File: src/rtl/x9_pkg.sv
// Shared encodings for the X9 front end: instruction classes, control functs,
// ALU commands and the power-up contents of the branch-target LUT.
package x9_pkg;

    localparam logic [1:0] CLS_RTYPE = 2'b00;
    localparam logic [1:0] CLS_MEM   = 2'b01;
    localparam logic [1:0] CLS_MOVI  = 2'b10;
    localparam logic [1:0] CLS_CTRL  = 2'b11;

    localparam logic [2:0] FN_BEQ_ABS = 3'b000;
    localparam logic [2:0] FN_BEQ_REL = 3'b001;
    localparam logic [2:0] FN_JMP     = 3'b010;
    localparam logic [2:0] FN_HALT    = 3'b111;

    localparam logic [2:0] R_FUNCT_CMP = 3'b111;

    typedef enum logic [3:0] {
        ALU_ADD   = 4'd0,
        ALU_SUB   = 4'd1,
        ALU_AND   = 4'd2,
        ALU_OR    = 4'd3,
        ALU_XOR   = 4'd4,
        ALU_SHL   = 4'd5,
        ALU_SHR   = 4'd6,
        ALU_CMP   = 4'd7,
        ALU_PASSA = 4'd8
    } alu_op_e;

    localparam int LUT_DEPTH = 16;

    // Entry k targets 8*k; the last entry is all ones so a relative branch through it steps back one.
    localparam logic [31:0] LUT_DEFAULT [LUT_DEPTH] = '{
        32'd0,   32'd8,   32'd16,  32'd24,
        32'd32,  32'd40,  32'd48,  32'd56,
        32'd64,  32'd72,  32'd80,  32'd88,
        32'd96,  32'd104, 32'd112, 32'hFFFF_FFFF
    };

endpackage

File: src/rtl/fetch_ctrl_unit_branch_lut.sv
// Branch-target lookup table: maps the 4-bit index carried in control
// instructions to an absolute target or a signed PC offset.
module branch_lut
    import x9_pkg::*;
#(
    parameter int D = 12
) (
    input  logic [3:0]   idx,
    output logic [D-1:0] target
);

    logic [31:0] entry;

    always_comb begin
        entry  = LUT_DEFAULT[idx];
        target = entry[D-1:0];
    end

endmodule

File: src/rtl/fetch_ctrl_unit.sv
// X9 front end: program counter with sticky halt, branch-target LUT and the
// combinational main decoder driving every datapath control.
module fetch_ctrl_unit
    import x9_pkg::*;
#(
    parameter int D = 12,
    parameter int A = 4
) (
    input  logic         clk,
    input  logic         reset,
    input  logic [8:0]   mach_code,
    input  logic         one_flag,
    output logic [D-1:0] prog_ctr,
    output logic [1:0]   InstType,
    output logic         BranchInst,
    output logic         MemRead,
    output logic         MemWrite,
    output logic         ALUSrc,
    output logic         RegWrite,
    output logic         MemtoReg,
    output logic [A-1:0] ALUOp,
    output logic         done
);

    logic [1:0]   op_class;
    logic [2:0]   funct;
    logic         is_ctrl;
    logic         is_halt;
    logic         abs_taken;
    logic         rel_taken;
    logic [D-1:0] lut_target;
    logic [D-1:0] next_pc;
    alu_op_e      alu_cmd;

    assign op_class = mach_code[8:7];
    assign funct    = mach_code[6:4];

    branch_lut #(.D(D)) u_branch_lut (
        .idx    (mach_code[3:0]),
        .target (lut_target)
    );

    always_comb begin
        is_ctrl   = (op_class == CLS_CTRL);
        is_halt   = is_ctrl && (funct == FN_HALT);
        abs_taken = is_ctrl && ((funct == FN_JMP) || ((funct == FN_BEQ_ABS) && one_flag));
        rel_taken = is_ctrl && (funct == FN_BEQ_REL) && one_flag;
    end

    // Once halted (or while executing halt) the PC freezes; otherwise branch, else fall through.
    always_comb begin
        next_pc = prog_ctr + D'(1);
        if (done || is_halt) begin
            next_pc = prog_ctr;
        end else if (abs_taken) begin
            next_pc = lut_target;
        end else if (rel_taken) begin
            next_pc = prog_ctr + lut_target;
        end
    end

    always_ff @(posedge clk or negedge reset) begin
        if (!reset) begin
            prog_ctr <= '0;
            done     <= 1'b0;
        end else begin
            prog_ctr <= next_pc;
            if (is_halt) begin
                done <= 1'b1;
            end
        end
    end

    always_comb begin
        InstType   = 2'b00;
        BranchInst = 1'b0;
        MemRead    = 1'b0;
        MemWrite   = 1'b0;
        ALUSrc     = 1'b0;
        RegWrite   = 1'b0;
        MemtoReg   = 1'b0;
        alu_cmd    = ALU_ADD;
        unique case (op_class)
            CLS_RTYPE: begin
                ALUSrc   = 1'b1;
                RegWrite = (funct != R_FUNCT_CMP);
                alu_cmd  = alu_op_e'({1'b0, funct});
            end
            CLS_MEM: begin
                InstType = 2'b10;
                ALUSrc   = 1'b1;
                alu_cmd  = ALU_PASSA;
                if (mach_code[0]) begin
                    MemWrite = 1'b1;
                end else begin
                    MemRead  = 1'b1;
                    MemtoReg = 1'b1;
                    RegWrite = 1'b1;
                end
            end
            CLS_MOVI: begin
                InstType = 2'b11;
                RegWrite = 1'b1;
            end
            CLS_CTRL: begin
                BranchInst = (funct == FN_BEQ_ABS) || (funct == FN_BEQ_REL);
            end
            default: ;
        endcase
    end

    assign ALUOp = A'(alu_cmd);

endmodule

File: config.mk
export PLATFORM = asap7
export DESIGN_NAME = fetch_ctrl_unit
export DESIGN_NICKNAME = d
export VERILOG_FILES = /design/src/rtl/x9_pkg.sv /design/src/rtl/fetch_ctrl_unit_branch_lut.sv /design/src/rtl/fetch_ctrl_unit.sv
export SDC_FILE = /design/constraint.sdc
export NUM_CORES = 1
export LEC_CHECK = 0
export BUFFER_PORTS_ARGS = -buffer_cell BUFx2_ASAP7_75t_R
export CAP_MARGIN = 30
export CORE_UTILIZATION = 56
export CORNER = TC
export CTS_CLUSTER_DIAMETER = 15
export DETAILED_ROUTE_END_ITERATION = 8
export GPL_TIMING_DRIVEN = 0
export PLACE_DENSITY = 0.82
export SYNTH_ARGS = -nofsm -noshare
export SYNTH_HDL_FRONTEND = slang
export SYNTH_SLANG_ARGS = --single-unit
File: constraint.sdc
# times in ps, capacitances in fF
create_clock -name clk -period 618 [get_ports clk]
set_clock_uncertainty 5 [all_clocks]
set_input_delay 123.6 -clock clk [delete_from_list [all_inputs] [get_ports clk]]
set_output_delay 123.6 -clock clk [all_outputs]
set_load 1 [all_outputs]
File: asap7_excerpts/config.mk
# Some lines of asap7/config.mk
# A value set with ?= is a default, which the design's own settings replace.
export DONT_USE_CELLS          = *x1p*_ASAP7* *xp*_ASAP7*
export DONT_USE_CELLS          += SDF* ICG*
export PLACE_DENSITY ?= 0.60
export MIN_ROUTING_LAYER       ?= M2
export MIN_CLK_ROUTING_LAYER   ?= M4
export MAX_ROUTING_LAYER       ?= M7
File: asap7_excerpts/tech.lef
# Some lines of asap7/lef/asap7_tech_1x_201209.lef
LAYER M2
  TYPE ROUTING ;
  DIRECTION HORIZONTAL ;
  WIDTH 0.018 ;
  PITCH 0.045 0.036 ;
END M2
LAYER M3
  TYPE ROUTING ;
  DIRECTION VERTICAL ;
  PITCH 0.036 ;
  WIDTH 0.018 ;
END M3
LAYER M4
  TYPE ROUTING ;
  DIRECTION HORIZONTAL ;
  PITCH 0.048 ;
  WIDTH 0.024 ;
END M4
LAYER M5
  TYPE ROUTING ;
  DIRECTION VERTICAL ;
  PITCH 0.048 ;
  WIDTH 0.024 ;
END M5
LAYER M6
  TYPE ROUTING ;
  DIRECTION HORIZONTAL ;
  PITCH 0.064 ;
  WIDTH 0.032 ;
END M6
LAYER M7
  TYPE ROUTING ;
  DIRECTION VERTICAL ;
  PITCH 0.064 ;
  WIDTH 0.032 ;
  TYPE ROUTING ;
  DIRECTION VERTICAL ;
END M7
# Some lines of asap7/lef/asap7sc7p5t_28_R_1x_220121a.lef
SITE asap7sc7p5t
  CLASS CORE ;
  SIZE 0.054 BY 0.270 ;
END asap7sc7p5t
File: asap7_excerpts/setRC.tcl
# Some lines of asap7/setRC.tcl
# kohm/um and fF/um, for estimates until the routed wires are extracted.
set_layer_rc -layer M2 -resistance 4.62311E-02 -capacitance 1.84542E-01
set_layer_rc -layer M3 -resistance 3.63251E-02 -capacitance 1.53955E-01
set_layer_rc -layer M4 -resistance 2.03083E-02 -capacitance 1.89434E-01
set_layer_rc -layer M5 -resistance 1.93005E-02 -capacitance 1.71593E-01
set_layer_rc -layer M6 -resistance 1.18619E-02 -capacitance 1.76146E-01
set_layer_rc -layer M7 -resistance 1.25311E-02 -capacitance 1.47030E-01
set_wire_rc -signal -resistance 3.23151E-02 -capacitance 1.73323E-01
set_wire_rc -clock -resistance 5.13971E-02 -capacitance 1.44549E-01
File: asap7_excerpts/cells.lib
/* An excerpt, not the whole library; the values are those that the flow read. Cells: for some kinds
   of gate, the type with the most instances after synthesis of the first run. Some cells of the
   worst setup path after synthesis of the first run are included. Delay tables are given for some
   arcs of that path. Of an arc's conditions, only those that set its delay on the path are kept.
   Units and nominal conditions, the same in each file, are given once. Other cells, attributes and
   tables are omitted. */
/* asap7/lib/NLDM/asap7sc7p5t_AO_RVT_TT_nldm_211120.lib.gz */
library (asap7sc7p5t_AO_RVT_TT_nldm_211120) {
  delay_model : table_lookup;
  capacitive_load_unit (1,ff);
  leakage_power_unit : "1pW";
  time_unit : "1ps";
  voltage_unit : "1V";
  nom_temperature : 25;
  nom_voltage : 0.7;
  operating_conditions (PVT_0P7V_25C) {
    process : 1;
    temperature : 25;
    voltage : 0.7;
  }
  cell (AO21x1_ASAP7_75t_R) {
    area : 0.08748;
    leakage_power () {
      value : 121.333;
    }
    pin (Y) {
      direction : output;
      function : "(A1 * A2) + (B)";
      max_capacitance : 46.08;
    }
    pin (A1) {
      direction : input;
      capacitance : 0.556025;
    }
    pin (A2) {
      direction : input;
      capacitance : 0.57002;
    }
    pin (B) {
      direction : input;
      capacitance : 0.570737;
    }
  }
}
/* asap7/lib/NLDM/asap7sc7p5t_INVBUF_RVT_TT_nldm_220122.lib.gz */
library (asap7sc7p5t_INVBUF_RVT_TT_nldm_211120) {
  cell (INVx1_ASAP7_75t_R) {
    area : 0.04374;
    leakage_power () {
      value : 51.1588;
    }
    pin (Y) {
      direction : output;
      function : "!A";
      max_capacitance : 46.08;
    }
    pin (A) {
      direction : input;
      capacitance : 0.619928;
    }
  }
}
/* asap7/lib/NLDM/asap7sc7p5t_OA_RVT_TT_nldm_211120.lib.gz */
library (asap7sc7p5t_OA_RVT_TT_nldm_211120) {
  cell (OA211x2_ASAP7_75t_R) {
    area : 0.11664;
    leakage_power () {
      value : 158.446;
    }
    pin (Y) {
      direction : output;
      function : "(A1 * B * C) + (A2 * B * C)";
      max_capacitance : 92.16;
    }
    pin (A1) {
      direction : input;
      capacitance : 0.488092;
    }
    pin (A2) {
      direction : input;
      capacitance : 0.516908;
    }
    pin (B) {
      direction : input;
      capacitance : 0.393812;
    }
    pin (C) {
      direction : input;
      capacitance : 0.404454;
    }
  }
}
/* asap7/lib/NLDM/asap7sc7p5t_SIMPLE_RVT_TT_nldm_211120.lib.gz */
library (asap7sc7p5t_SIMPLE_RVT_TT_nldm_211120) {
  lu_table_template (delay_template_7x7_x1) {
    variable_1 : input_net_transition;
    variable_2 : total_output_net_capacitance;
  }
  cell (AND2x2_ASAP7_75t_R) {
    area : 0.08748;
    leakage_power () {
      value : 149.786;
    }
    pin (Y) {
      direction : output;
      function : "(A * B)";
      max_capacitance : 92.16;
    }
    pin (A) {
      direction : input;
      capacitance : 0.483326;
    }
    pin (B) {
      direction : input;
      capacitance : 0.526322;
    }
  }
  cell (AND4x2_ASAP7_75t_R) {
    area : 0.11664;
    pin (Y) {
      direction : output;
      function : "(A * B * C * D)";
      max_capacitance : 92.16;
      timing () {
        related_pin : "D";
        timing_sense : positive_unate;
        timing_type : combinational;
        cell_fall (delay_template_7x7_x1) {
          index_1 ("5, 10, 20, 40, 80, 160, 320");
          index_2 ("1.44, 2.88, 5.76, 11.52, 23.04, 46.08, 92.16");
          values ( \
            "18.4164, 21.4254, 26.6338, 36.2888, 55.1602, 92.6766, 167.547", \
            "20.1994, 23.2069, 28.4141, 38.0777, 56.9438, 94.4655, 169.338", \
            "23.9478, 26.9531, 32.1482, 41.8101, 60.6811, 98.2023, 173.08", \
            "30.5664, 33.6247, 38.9605, 48.529, 67.369, 104.894, 179.895", \
            "39.774, 43.0429, 48.4891, 58.3264, 77.2436, 114.698, 189.573", \
            "52.5659, 56.1881, 61.9171, 71.821, 90.7515, 128.209, 203.101", \
            "69.0797, 73.2583, 79.5796, 89.9044, 108.76, 146.224, 221.09" \
          );
        }
      }
    }
    pin (A) {
      direction : input;
      capacitance : 0.594102;
    }
    pin (B) {
      direction : input;
      capacitance : 0.551155;
    }
    pin (C) {
      direction : input;
      capacitance : 0.548683;
    }
    pin (D) {
      direction : input;
      capacitance : 0.565816;
    }
  }
  cell (FAx1_ASAP7_75t_R) {
    area : 0.20412;
    pin (CON) {
      direction : output;
      function : "(!A * !B) + (!A * !CI) + (!B * !CI)";
      max_capacitance : 46.08;
      timing () {
        related_pin : "CI";
        timing_sense : negative_unate;
        timing_type : combinational;
        when : "(A * !B)";
        cell_fall (delay_template_7x7_x1) {
          index_1 ("5, 10, 20, 40, 80, 160, 320");
          index_2 ("0.72, 1.44, 2.88, 5.76, 11.52, 23.04, 46.08");
          values ( \
            "14.1164, 18.3907, 26.7797, 43.4338, 76.6163, 142.876, 275.386", \
            "15.781, 20.0678, 28.4641, 45.1133, 78.242, 144.532, 277.067", \
            "18.8853, 23.1991, 31.6901, 48.2413, 81.5051, 147.708, 280.161", \
            "24.4416, 29.6789, 38.1638, 54.9147, 88.1026, 154.165, 286.558", \
            "31.9266, 38.7484, 50.0536, 68.5818, 101.608, 168.002, 300.428", \
            "41.321, 50.6733, 65.5858, 90.7151, 128.481, 194.464, 326.891", \
            "53.2781, 65.7191, 86.0098, 119.375, 171.071, 249.173, 382.006" \
          );
        }
      }
    }
    pin (SN) {
      direction : output;
      function : "(A * B * !CI) + (A * !B * CI) + (!A * B * CI) + (!A * !B * !CI)";
      max_capacitance : 46.08;
    }
    pin (A) {
      direction : input;
      capacitance : 1.82696;
    }
    pin (B) {
      direction : input;
      capacitance : 1.99671;
    }
    pin (CI) {
      direction : input;
      capacitance : 1.49446;
    }
  }
  cell (NAND2x1_ASAP7_75t_R) {
    area : 0.08748;
    leakage_power () {
      value : 91.2355;
    }
    pin (Y) {
      direction : output;
      function : "(!A) + (!B)";
      max_capacitance : 46.08;
    }
    pin (A) {
      direction : input;
      capacitance : 0.990183;
    }
    pin (B) {
      direction : input;
      capacitance : 0.990331;
    }
  }
  cell (OR5x1_ASAP7_75t_R) {
    area : 0.11664;
    pin (Y) {
      direction : output;
      function : "(A) + (B) + (C) + (D) + (E)";
      max_capacitance : 46.08;
      timing () {
        related_pin : "D";
        timing_sense : positive_unate;
        timing_type : combinational;
        cell_fall (delay_template_7x7_x1) {
          index_1 ("5, 10, 20, 40, 80, 160, 320");
          index_2 ("0.72, 1.44, 2.88, 5.76, 11.52, 23.04, 46.08");
          values ( \
            "44.6908, 49.2115, 56.4954, 68.3549, 88.8618, 127.063, 201.907", \
            "45.8259, 50.3696, 57.6235, 69.4994, 90.048, 128.197, 203.048", \
            "47.8468, 52.3726, 59.6515, 71.5095, 92.0576, 130.219, 205.047", \
            "51.3961, 55.9351, 63.1926, 75.0521, 95.6129, 133.757, 208.621", \
            "56.8545, 61.5112, 68.937, 80.9289, 101.544, 139.736, 214.59", \
            "64.6444, 69.4907, 77.1637, 89.4684, 110.467, 149.096, 224.027", \
            "76.0607, 81.3462, 89.5397, 102.439, 123.923, 162.694, 238.036" \
          );
        }
      }
    }
    pin (A) {
      direction : input;
      capacitance : 0.516661;
    }
    pin (B) {
      direction : input;
      capacitance : 0.469667;
    }
    pin (C) {
      direction : input;
      capacitance : 0.468006;
    }
    pin (D) {
      direction : input;
      capacitance : 0.468636;
    }
    pin (E) {
      direction : input;
      capacitance : 0.505944;
    }
  }
}
== Cells and area after synthesis of the first run, for the excerpt's cell types ==
Instances and area
  AO21x1: number 25, area 2.187 um^2
  INVx1: number 23, area 1.006 um^2
  NAND2x1: number 15, area 1.312 um^2
  OA211x2: number 14, area 1.633 um^2
  AND2x2: number 14, area 1.225 um^2
  OR5x1: number 4, area 0.467 um^2
  AND4x2: number 3, area 0.350 um^2
  FAx1: number 1, area 0.204 um^2
  other types (30): number 114, area 15.688 um^2
  total: number 213, area 24.072 um^2

== Cell delays on the worst setup path before layout of the first run ==
OpenSTA, ideal clock, no wires.
Launch
  path type: in2reg
  input arrival: 123.6 ps
Arc by arc
  BUFx4f: timing arc A to Y, edge in and out rise to rise, input transition 0.0 ps, fanout 7, output load 5.24 fF, cell delay 17.4 ps
  AND2x4: timing arc B to Y, edge in and out rise to rise, input transition 15.6 ps, fanout 9, output load 5.98 fF, cell delay 25.8 ps
  AND3x1: timing arc A to Y, edge in and out rise to rise, input transition 18.3 ps, fanout 4, output load 2.13 fF, cell delay 32.4 ps
  BUFx2: timing arc A to Y, edge in and out rise to rise, input transition 25.2 ps, fanout 10, output load 5.52 fF, cell delay 32.5 ps
  AO21x1: timing arc A2 to Y, edge in and out rise to rise, input transition 28.1 ps, fanout 1, output load 1.49 fF, cell delay 26.4 ps
  FAx1: timing arc CI to CON, edge in and out rise to fall, input transition 17.8 ps, fanout 5, output load 2.73 fF, cell delay 30.1 ps
  AND2x2: timing arc B to Y, edge in and out fall to fall, input transition 51.8 ps, fanout 1, output load 0.49 fF, cell delay 31.4 ps
  OA31x2: timing arc B1 to Y, edge in and out fall to fall, input transition 8.5 ps, fanout 1, output load 0.49 fF, cell delay 24.9 ps
  OA211x2: timing arc A1 to Y, edge in and out fall to fall, input transition 10.1 ps, fanout 2, output load 1.55 fF, cell delay 33.2 ps
  OR4x2: timing arc C to Y, edge in and out fall to fall, input transition 16.0 ps, fanout 6, output load 3.69 fF, cell delay 53.8 ps
  OR5x1: timing arc D to Y, edge in and out fall to fall, input transition 25.4 ps, fanout 2, output load 1.13 fF, cell delay 51.4 ps
  OA21x2: timing arc B to Y, edge in and out fall to fall, input transition 19.3 ps, fanout 1, output load 0.55 fF, cell delay 20.2 ps
  AND4x2: timing arc D to Y, edge in and out fall to fall, input transition 8.4 ps, fanout 1, output load 0.96 fF, cell delay 18.6 ps
  AOI211x1: timing arc C to Y, edge in and out fall to rise, input transition 8.6 ps, fanout 1, output load 0.56 fF, cell delay 12.1 ps
At the end point
  data arrival time: 533.9 ps
  required time: 586.5 ps
  slack: 52.6 ps

==> results.cfg, run 1 <==
[clock_tree]
clock-sinks = 13
h-tree-depth = 1
numCtsBuffers = 3
number_of_buffers_added_to_fix_hold_violations_after_cts = 0
clk_pin_slew_worst_paths_ps = 28
clock_root_buffer = BUFx2
cts_buffer_depth = 2
worstSkewPairLatency_ps = 44
post_cts_gate_resize_count = 0
cts_tree = done
postCtsSetupBuffers = 0

[setup_path]
critPathRequiredTime_ps = 638
setup.worst_path.end_class = register
timing.reg2reg.worst_path_depth = 10
r2r-end = prog_ctr[10]
critPathMaxFanout = 10
startpoint_type = primary input
cp.arrival_ps = 581
critical_path_class = primary input to register
timing.reg2reg.setup_slack_ps = 200
crit-reg2reg-launch = prog_ctr[0]

[worst_hold_path]
holdPathStages = 1
hold_wc_startpoint = prog_ctr[11]
hold_crit_endpoint = prog_ctr[11]
timing.hold.worst.class = register to register

[timing]
timing.final.crit_share = 0.908
maxClockFrequency_mhz = 1780
setup_slack_ps = 56.6
rsz0062_at_grt = no
max-slew-margin-rel = 0.730
tightestPinTransition_ps = 86.4
fin_tns_setup_ps = 0
finalHoldViolations = 0
slew_viol_final = 0
setup_viol = 0
time_the_worst_path_needs_with_i_o_delays_and_setup_ps = 561

[die]
initial_core_util = 0.598
core-area_sq_um = 40.2
site_rows = 23
horizontal_extent_of_the_die_microns = 8.56
die_h_microns = 8.56
number_of_top_level_design_ports = 37
design.die.area_sq_um = 73.2

[finish]
post_route_cells_drive_above_1_share = 0.409
mostFrequentLayoutCell = BUFx2
most-common-layout-cells = BUFx2 (46), AO21x1 (25), INVx1 (23)
area_growth_syn_to_layout_pct = 20.1
num-nets-final = 278
num_antenna_cells = 0

[pwr]
leak_nw = 25.0
power-per-cell-area_nw_per_um2 = 7440
power.ir.vdd_worst_uv = 2780

[synthesis]
syn-cell-area_sq_um = 24.1
dominant_register_cell_in_the_synthesized_netlist = DFFASRHQNx1
synth_cell_types = 38
post_synth.cell_area_avg_sq_um = 0.113
synth_top_cells_by_area = DFFASRHQNx1 (20%), AO21x1 (9.1%), OA211x2 (6.8%)
postSynth.asyncResetShare = 1.00
synth_cells = 213
synth_top_area_cell = DFFASRHQNx1
postSynthRegisterBits = 13
yosysWarnings = 1
yosys_top_cell_area_share = 0.205
synth_sequential_area_ratio = 0.205

[outcome]
status = completed

[placed_design]
placement.io_buffers = 35
place_congestion = 0.508
post-dp-hpwl_microns = 413
preCtsSetupSlack_ps = 9.52

[global_routing]
grt_max_degree = 14
first_global_vias = 2019
grt_remaining_overflow = 0
track_usage = 0.0883
grt_first_pass_wirelength_microns = 885

[routing]
detail_route.iter0.violations = 74
detail_route.vias_per_cell = 6.96
dr_wl_cell_microns = 1.69
route.vias.total = 2157
wirelength_microns = 523
drt_first_pass_iters = 3
drt.antenna.violating_nets = 0
post-route-drc-count = 0

[job]
max_cap_viol_count = 0
[worst max-delay path: stages]
cell      delay (ps)
BUFx2             22
NOR2x1            34
AND3x1            41
BUFx2             36
AO21x1            28
FAx1              36
AND2x2            34
OA31x2            26
OA211x2           34
OR4x2             56
OR5x1             54
OA21x2            21
AND4x2            19
AOI211x1          12
[how the worst max path moves through the flow]
stage	startpoint	end	slack [ps]
CTS	mach_code[5]	prog_ctr[10]	61
floorplan	mach_code[7]	prog_ctr[10]	53
finish	mach_code[5]	prog_ctr[10]	57
global placement	mach_code[5]	prog_ctr[10]	10
detailed placement	mach_code[5]	prog_ctr[10]	10
global route	mach_code[5]	prog_ctr[10]	43
[cell families after synthesis]
family,share of synthesized area
AO/OA/AOI/OAI,0.337
AND/OR/NAND/NOR,0.333
flip-flops,0.205
buffers and inverters,0.0878
adder cells (fa/ha/maj),0.00848
other,0.00182
XOR/XNOR,0.0267
[sequential cells by signal, indices dropped and copies added, names as in the netlist]
name      flops
prog_ctr     12
done          1
[layer usage]
metal  wire [microns]  GRT usage
M2                188      0.198
M3                260      0.183
M4                 54     0.0241
M5                 19     0.0212
M6                  0          0
M7                  0          0
[where the power goes]
| part | switching (W) | total, W | internal [W] |
|---|---|---|---|
| combinational | 0.0000728 | 0.000142 | 0.0000688 |
| sequential | 0.0000120 | 0.0000526 | 0.0000407 |
| clock | 0.00000909 | 0.0000208 | 0.0000117 |
[metrics by stage]
step | instance area [sq um] | hold slack (ps) | utilization | power [W] | std cells
6_report | 28.9 | 58.2 | 0.718 | 0.000215 | 310
5_1_grt | 28.9 | 61.5 | 0.718 | 0.000224 | 310
4_1_cts | 28.9 | 58.1 | 0.718 | 0.000215 | 310
3_5_place_dp | 28.5 | 58.9 | 0.708 | 0.000195 | 306
3_3_place_gp | 28.5 | 58.7 | 0.708 | 0.000194 | 306
2_1_floorplan | 24.6 | 56.4 | - | 0.000167 | 225
[Yosys cell counts (3+ instances only)]
cell type and n:
AO21x1 25, INVx1 23, NAND2x1 15, AND2x2 14
OA211x2 14, AND3x1 13, DFFASRHQNx1 13, NOR2x1 12
OA21x2 12, OR3x1 10, BUFx2 8, AND4x1 6
AOI21x1 4, OAI21x1 4, OR2x2 4, OR5x1 4
AND4x2 3, AO32x1 3, XNOR2x2 3
[final cells by class]
type,count,area [sq um]
multi-input cells,163,17.0
repair buffers,35,2.55
well taps,46,1.34
inverters,25,1.12
flip-flops and latches,13,4.93
plain buffers,11,0.991
fillers,245,11.3
tie cells,13,0.569
clock buffers,4,0.423
No activity file was read; power rests on OpenSTA's default activity.
==> run 2: changes to the inputs <==
GPL_TIMING_DRIVEN = not set   (was 0)
==> run 2 against run 1 <==
  * Count of clock-buffer cells in the layout stayed put
  * Combinational power is 8% lower
  * First-iteration DRC count is 45% lower
  * Critical path depth is 1 lower
  * Global-route usage is 0.096 points lower
  * Die area stayed put
  * Largest cell class unchanged
  * Largest power group unchanged
  * Highest routed layer unchanged
==> results.cfg, run 2 (synthesis gave the netlist of run 1 again) <==
[worst_hold_path]
hold_wc_startpoint = prog_ctr[11]
holdPathStages = 1
hold_crit_endpoint = prog_ctr[11]
timing.hold.worst.class = register to register

[clock_tree]
clk_pin_slew_worst_paths_ps = 27
number_of_buffers_added_to_fix_hold_violations_after_cts = 0
cts_tree = done
numCtsBuffers = 3
clock-sinks = 13
post_cts_gate_resize_count = 0
postCtsSetupBuffers = 0
cts_buffer_depth = 2
clock_root_buffer = BUFx2
h-tree-depth = 1
worstSkewPairLatency_ps = 43

[routing]
wirelength_microns = 533
drt.antenna.violating_nets = 0
post-route-drc-count = 0
dr_wl_cell_microns = 1.77
detail_route.vias_per_cell = 7.26
drt_first_pass_iters = 3
detail_route.iter0.violations = 41
route.vias.total = 2186

[finish]
post_route_cells_drive_above_1_share = 0.388
layout.cells.non_filler = 301
mostFrequentLayoutCell = BUFx2
num-nets-final = 269
reg.largest.list = prog_ctr (12), done (1)
largest_register_ffs = 12
largest-register = prog_ctr
area_growth_syn_to_layout_pct = 16.1
most-common-layout-cells = BUFx2 (40), AO21x1 (25), INVx1 (23)
num_antenna_cells = 0

[die]
number_of_top_level_design_ports = 37
site_rows = 23
horizontal_extent_of_the_die_microns = 8.56
core-area_sq_um = 40.2
die_h_microns = 8.56
design.die.area_sq_um = 73.2
initial_core_util = 0.598

[setup_path]
r2r-end = prog_ctr[10]
critPathMaxFanout = 10
crit-reg2reg-launch = prog_ctr[0]
timing.reg2reg.setup_slack_ps = 204
timing.reg2reg.worst_path_depth = 10
critPathRequiredTime_ps = 638
startpoint_type = primary input
critical_path_class = primary input to register
setup.worst_path.end_class = register
cp.arrival_ps = 537

[timing]
max-slew-margin-rel = 0.614
rsz0062_at_grt = no
slew_viol_final = 0
time_the_worst_path_needs_with_i_o_delays_and_setup_ps = 517
finalHoldViolations = 0
setup_viol = 0
tightestPinTransition_ps = 123
fin_tns_setup_ps = 0
timing.final.crit_share = 0.836
maxClockFrequency_mhz = 1940

[global_routing]
grt_first_pass_wirelength_microns = 862
grt_remaining_overflow = 0
first_global_vias = 1930
track_usage = 0.0874
grt_max_degree = 16

[placed_design]
placement.io_buffers = 36
placed_cells = 297
post-dp-hpwl_microns = 415
place_congestion = 0.514

[job]
max_cap_viol_count = 0

[pwr]
power.ir.vdd_worst_uv = 2270
power-per-cell-area_nw_per_um2 = 7430
leak_nw = 23.4

[outcome]
status = completed
-- run 2: layer usage --
metal | vias up | global-route usage | wire length, microns
M6 | 0 | 0 | 0
M4 | 28 | 0.0192 | 53
M7 | - | 0 | 0
M3 | 159 | 0.178 | 267
M5 | 0 | 0.0321 | 24
M1 | 835 | - | -
M2 | 1164 | 0.194 | 188
-- run 2: critical path: stages --
cell and delay [ps]:
BUFx2 24, AND4x2 32, AND4x2 38, INVx2 24
FAx1 38, AND2x2 33, OA31x2 25, OA211x2 34
OR4x2 55, OR5x1 53, OA21x2 21, AND4x2 19
AOI211x1 13
-- run 2: layout make-up --
cell class | instances | area, sq um
Multi-Input combinational cell | 163 | 17.0
Fill cell | 240 | 12.3
Sequential cell | 13 | 4.93
Timing Repair Buffer | 37 | 2.71
Tap cell | 46 | 1.34
Inverter | 25 | 1.12
Tie cell | 13 | 0.569
Clock buffer | 4 | 0.292
-- run 2: where the power goes --
part	internal (W)	total, W	switching [W]
sequential	0.0000407	0.0000604	0.0000197
combinational	0.0000659	0.000131	0.0000653
clock	0.00000660	0.0000159	0.00000929
-- run 2: how the worst max path moves through the flow --
stage | start | endpoint | slack (ps) | depth (start not counted)
after global placement | mach_code[2] | prog_ctr[10] | 58 | 13
after global routing | mach_code[2] | prog_ctr[10] | 89 | 13
after detailed placement | mach_code[6] | prog_ctr[10] | 50 | 13
after floorplan | mach_code[7] | prog_ctr[10] | 53 | 14
final | mach_code[0] | prog_ctr[10] | 101 | 13
after CTS | mach_code[6] | prog_ctr[10] | 105 | 13
-- run 2: per-stage QoR --
stage	setup slack [ps]	utilization	power (W)	hold slack [ps]	area, sq um
2_1_floorplan	52.6	-	0.000167	56.4	24.6
3_3_place_gp	57.9	0.687	0.000191	58.3	27.7
3_5_place_dp	50.5	0.687	0.000192	59.6	27.7
4_1_cts	105	0.695	0.000207	58.7	27.9
5_1_grt	89.2	0.695	0.000215	59.9	27.9
6_report	101	0.695	0.000208	59.3	27.9
==> run 3: changes to the inputs <==
CORE_UTILIZATION = 51   (was 56)
PLACE_DENSITY = 0.79   (was 0.82)
clock period = 475 ps   (was 618 ps; I/O delays follow)
==> run 3 against run 2 <==
  * Sequential share of layout area shrank 1.3 points
  * Largest power group unchanged
  * Die area grew 7.5%
  * Clock power is 29% higher
  * Critical path depth up 1
  * Non-clock buffer count increased by 22
  * Highest routed layer unchanged
  * Final cell count up 8.6%
  * Largest cell class unchanged
  * Global-route usage up 0.52 points
  * Cell area rose by 7.9%
  * Power is 35% higher
  * Combinational power is 37% higher
==> results.cfg, run 3 (synthesis gave the netlist of run 1 again) <==
[outcome]
status = completed

[finish]
largest-register = prog_ctr
mostFrequentLayoutCell = BUFx2
num_antenna_cells = 0
ff_latch_area_sq_um = 4.93
multi_input_area_sq_um = 17.1
post_route_cells_drive_above_1_share = 0.440
final.fill_count = 275
reg.largest.list = prog_ctr (12), done (1)
largest_register_ffs = 12
area_growth_syn_to_layout_pct = 25.3
most-common-layout-cells = BUFx2 (40), AO21x1 (25), INVx1 (23)
final_design_area_no_fill_sq_um = 30.2
num-nets-final = 291

[timing]
max-slew-margin-rel = 0.690
maxClockFrequency_mhz = 2250
finalHoldViolations = 0
setup_viol = 0
fin_tns_setup_ps = 0
rsz0062_at_grt = no
timing.final.crit_share = 0.934
slew_viol_final = 0
time_the_worst_path_needs_with_i_o_delays_and_setup_ps = 444
tightestPinTransition_ps = 99.3

[job]
max_cap_viol_count = 0

[clock_tree]
number_of_buffers_added_to_fix_hold_violations_after_cts = 0
cts_tree = done
worstSkewPairLatency_ps = 43
clk_pin_slew_worst_paths_ps = 27
post_cts_gate_resize_count = 0
clock-sinks = 13
numCtsBuffers = 3
h-tree-depth = 1
cts_buffer_depth = 2
clock_root_buffer = BUFx2
postCtsSetupBuffers = 0

[routing]
drt.antenna.violating_nets = 0
routed-wl-m3_microns = 291
detail_route.iter0.violations = 35
route.vias.total = 2196
routed-wl-m4_microns = 57
detail_route.vias_per_cell = 6.72
post-route-drc-count = 0
wirelength_m2_microns = 194
drt_first_pass_iters = 4
dr_wl_cell_microns = 1.73
wirelength_microns = 566

[setup_path]
critPathMaxFanout = 5
setup.worst_path.end_class = register
slowest_delay_ps = 44
crit-reg2reg-launch = prog_ctr[0]
timing.reg2reg.setup_slack_ps = 74
r2r-end = prog_ctr[8]
crit_path_top_delay_cell = OR4x2
path_cells = BUFx2 > NOR2x1 > AND3x4 > AO21x1 > FAx1 > AND2x2 > OA31x2 > OA211x2 > OR4x2 > BUFx6f > OR4x1 > OA21x2 > OAI21x1 > AOI221x1
timing.reg2reg.worst_path_depth = 11
startpoint_type = primary input
critical_path_class = primary input to register
critPathRequiredTime_ps = 505
cp.arrival_ps = 474

[global_routing]
grt_first_pass_wirelength_microns = 938
first_global_vias = 2190
grt_remaining_overflow = 0
track_usage = 0.0926
grt_max_degree = 16

[die]
core-area_sq_um = 45.9
initial_core_util = 0.524
site_rows = 25
design.die.area_sq_um = 78.7
die_h_microns = 8.87
number_of_top_level_design_ports = 37
horizontal_extent_of_the_die_microns = 8.87

[pwr]
power.ir.vdd_worst_uv = 1570
power-per-cell-area_nw_per_um2 = 9260
leak_nw = 26.6

[placed_design]
placement.io_buffers = 36
post-dp-hpwl_microns = 456
place_congestion = 0.498
placed_instance_area_sq_um = 29.9

[worst_hold_path]
timing.hold.worst.class = primary input to async pin
## run 3: changes by cell type in the layout (fill, tap and decap cells not counted)
cell and delta:
BUFx3 +21, AND3x1 -1, BUFx6f +1, AND3x4 +1
## run 3: cell type report
class | instances | share of cell area
multi-input combinational | 163 | 0.567
sequential | 13 | 0.163
timing repair buffer | 59 | 0.156
tap | 50 | 0.0483
inverter | 25 | 0.0372
tie | 13 | 0.0188
clock buffer | 4 | 0.00967
## run 3: how the worst max path moves through the flow
stage          cells after the start    startpoint            to
4_1_cts                           13  mach_code[6]  prog_ctr[10]
5_1_grt                           14  mach_code[6]   prog_ctr[8]
2_1_floorplan                     14  mach_code[7]  prog_ctr[10]
6_report                          14  mach_code[6]   prog_ctr[8]
3_3_place_gp                      13  mach_code[6]  prog_ctr[10]
3_5_place_dp                      13  mach_code[6]  prog_ctr[10]
## run 3: metrics by stage
stage,hold slack (ps),setup WS [ps],power [W],util,instances
2_1_floorplan,56.4,-37.1,0.000219,-,225
3_3_place_gp,57.9,-15.0,0.000257,0.650,323
3_5_place_dp,59.4,-21.5,0.000259,0.650,323
4_1_cts,45.7,31.8,0.000279,0.657,327
5_1_grt,44.7,19.6,0.000290,0.657,327
6_report,45.1,31.3,0.000279,0.657,327
## run 3: layer usage
metal,part of all wire,GRT usage,up-vias
M3,0.51,0.200,145
M2,0.34,0.188,1142
M6,0,0,0
M4,0.10,0.0254,30
M1,-,-,879
M7,0,0,-
M5,0.041,0.0338,0
## run 3: worst max-delay path: cells and delay by family
kind / cells / cell delay [ps]
AND/OR/NAND/NOR: 5 / 165
AO/OA/AOI/OAI: 6 / 134
buffers and inverters: 2 / 42
adder cells (fa/ha/maj): 1 / 36
## run 3: where the power goes
part / switching (W) / internal [W]
logic: 0.0000866 / 0.0000936
clock network: 0.0000119 / 0.00000857
registers: 0.0000255 / 0.0000530
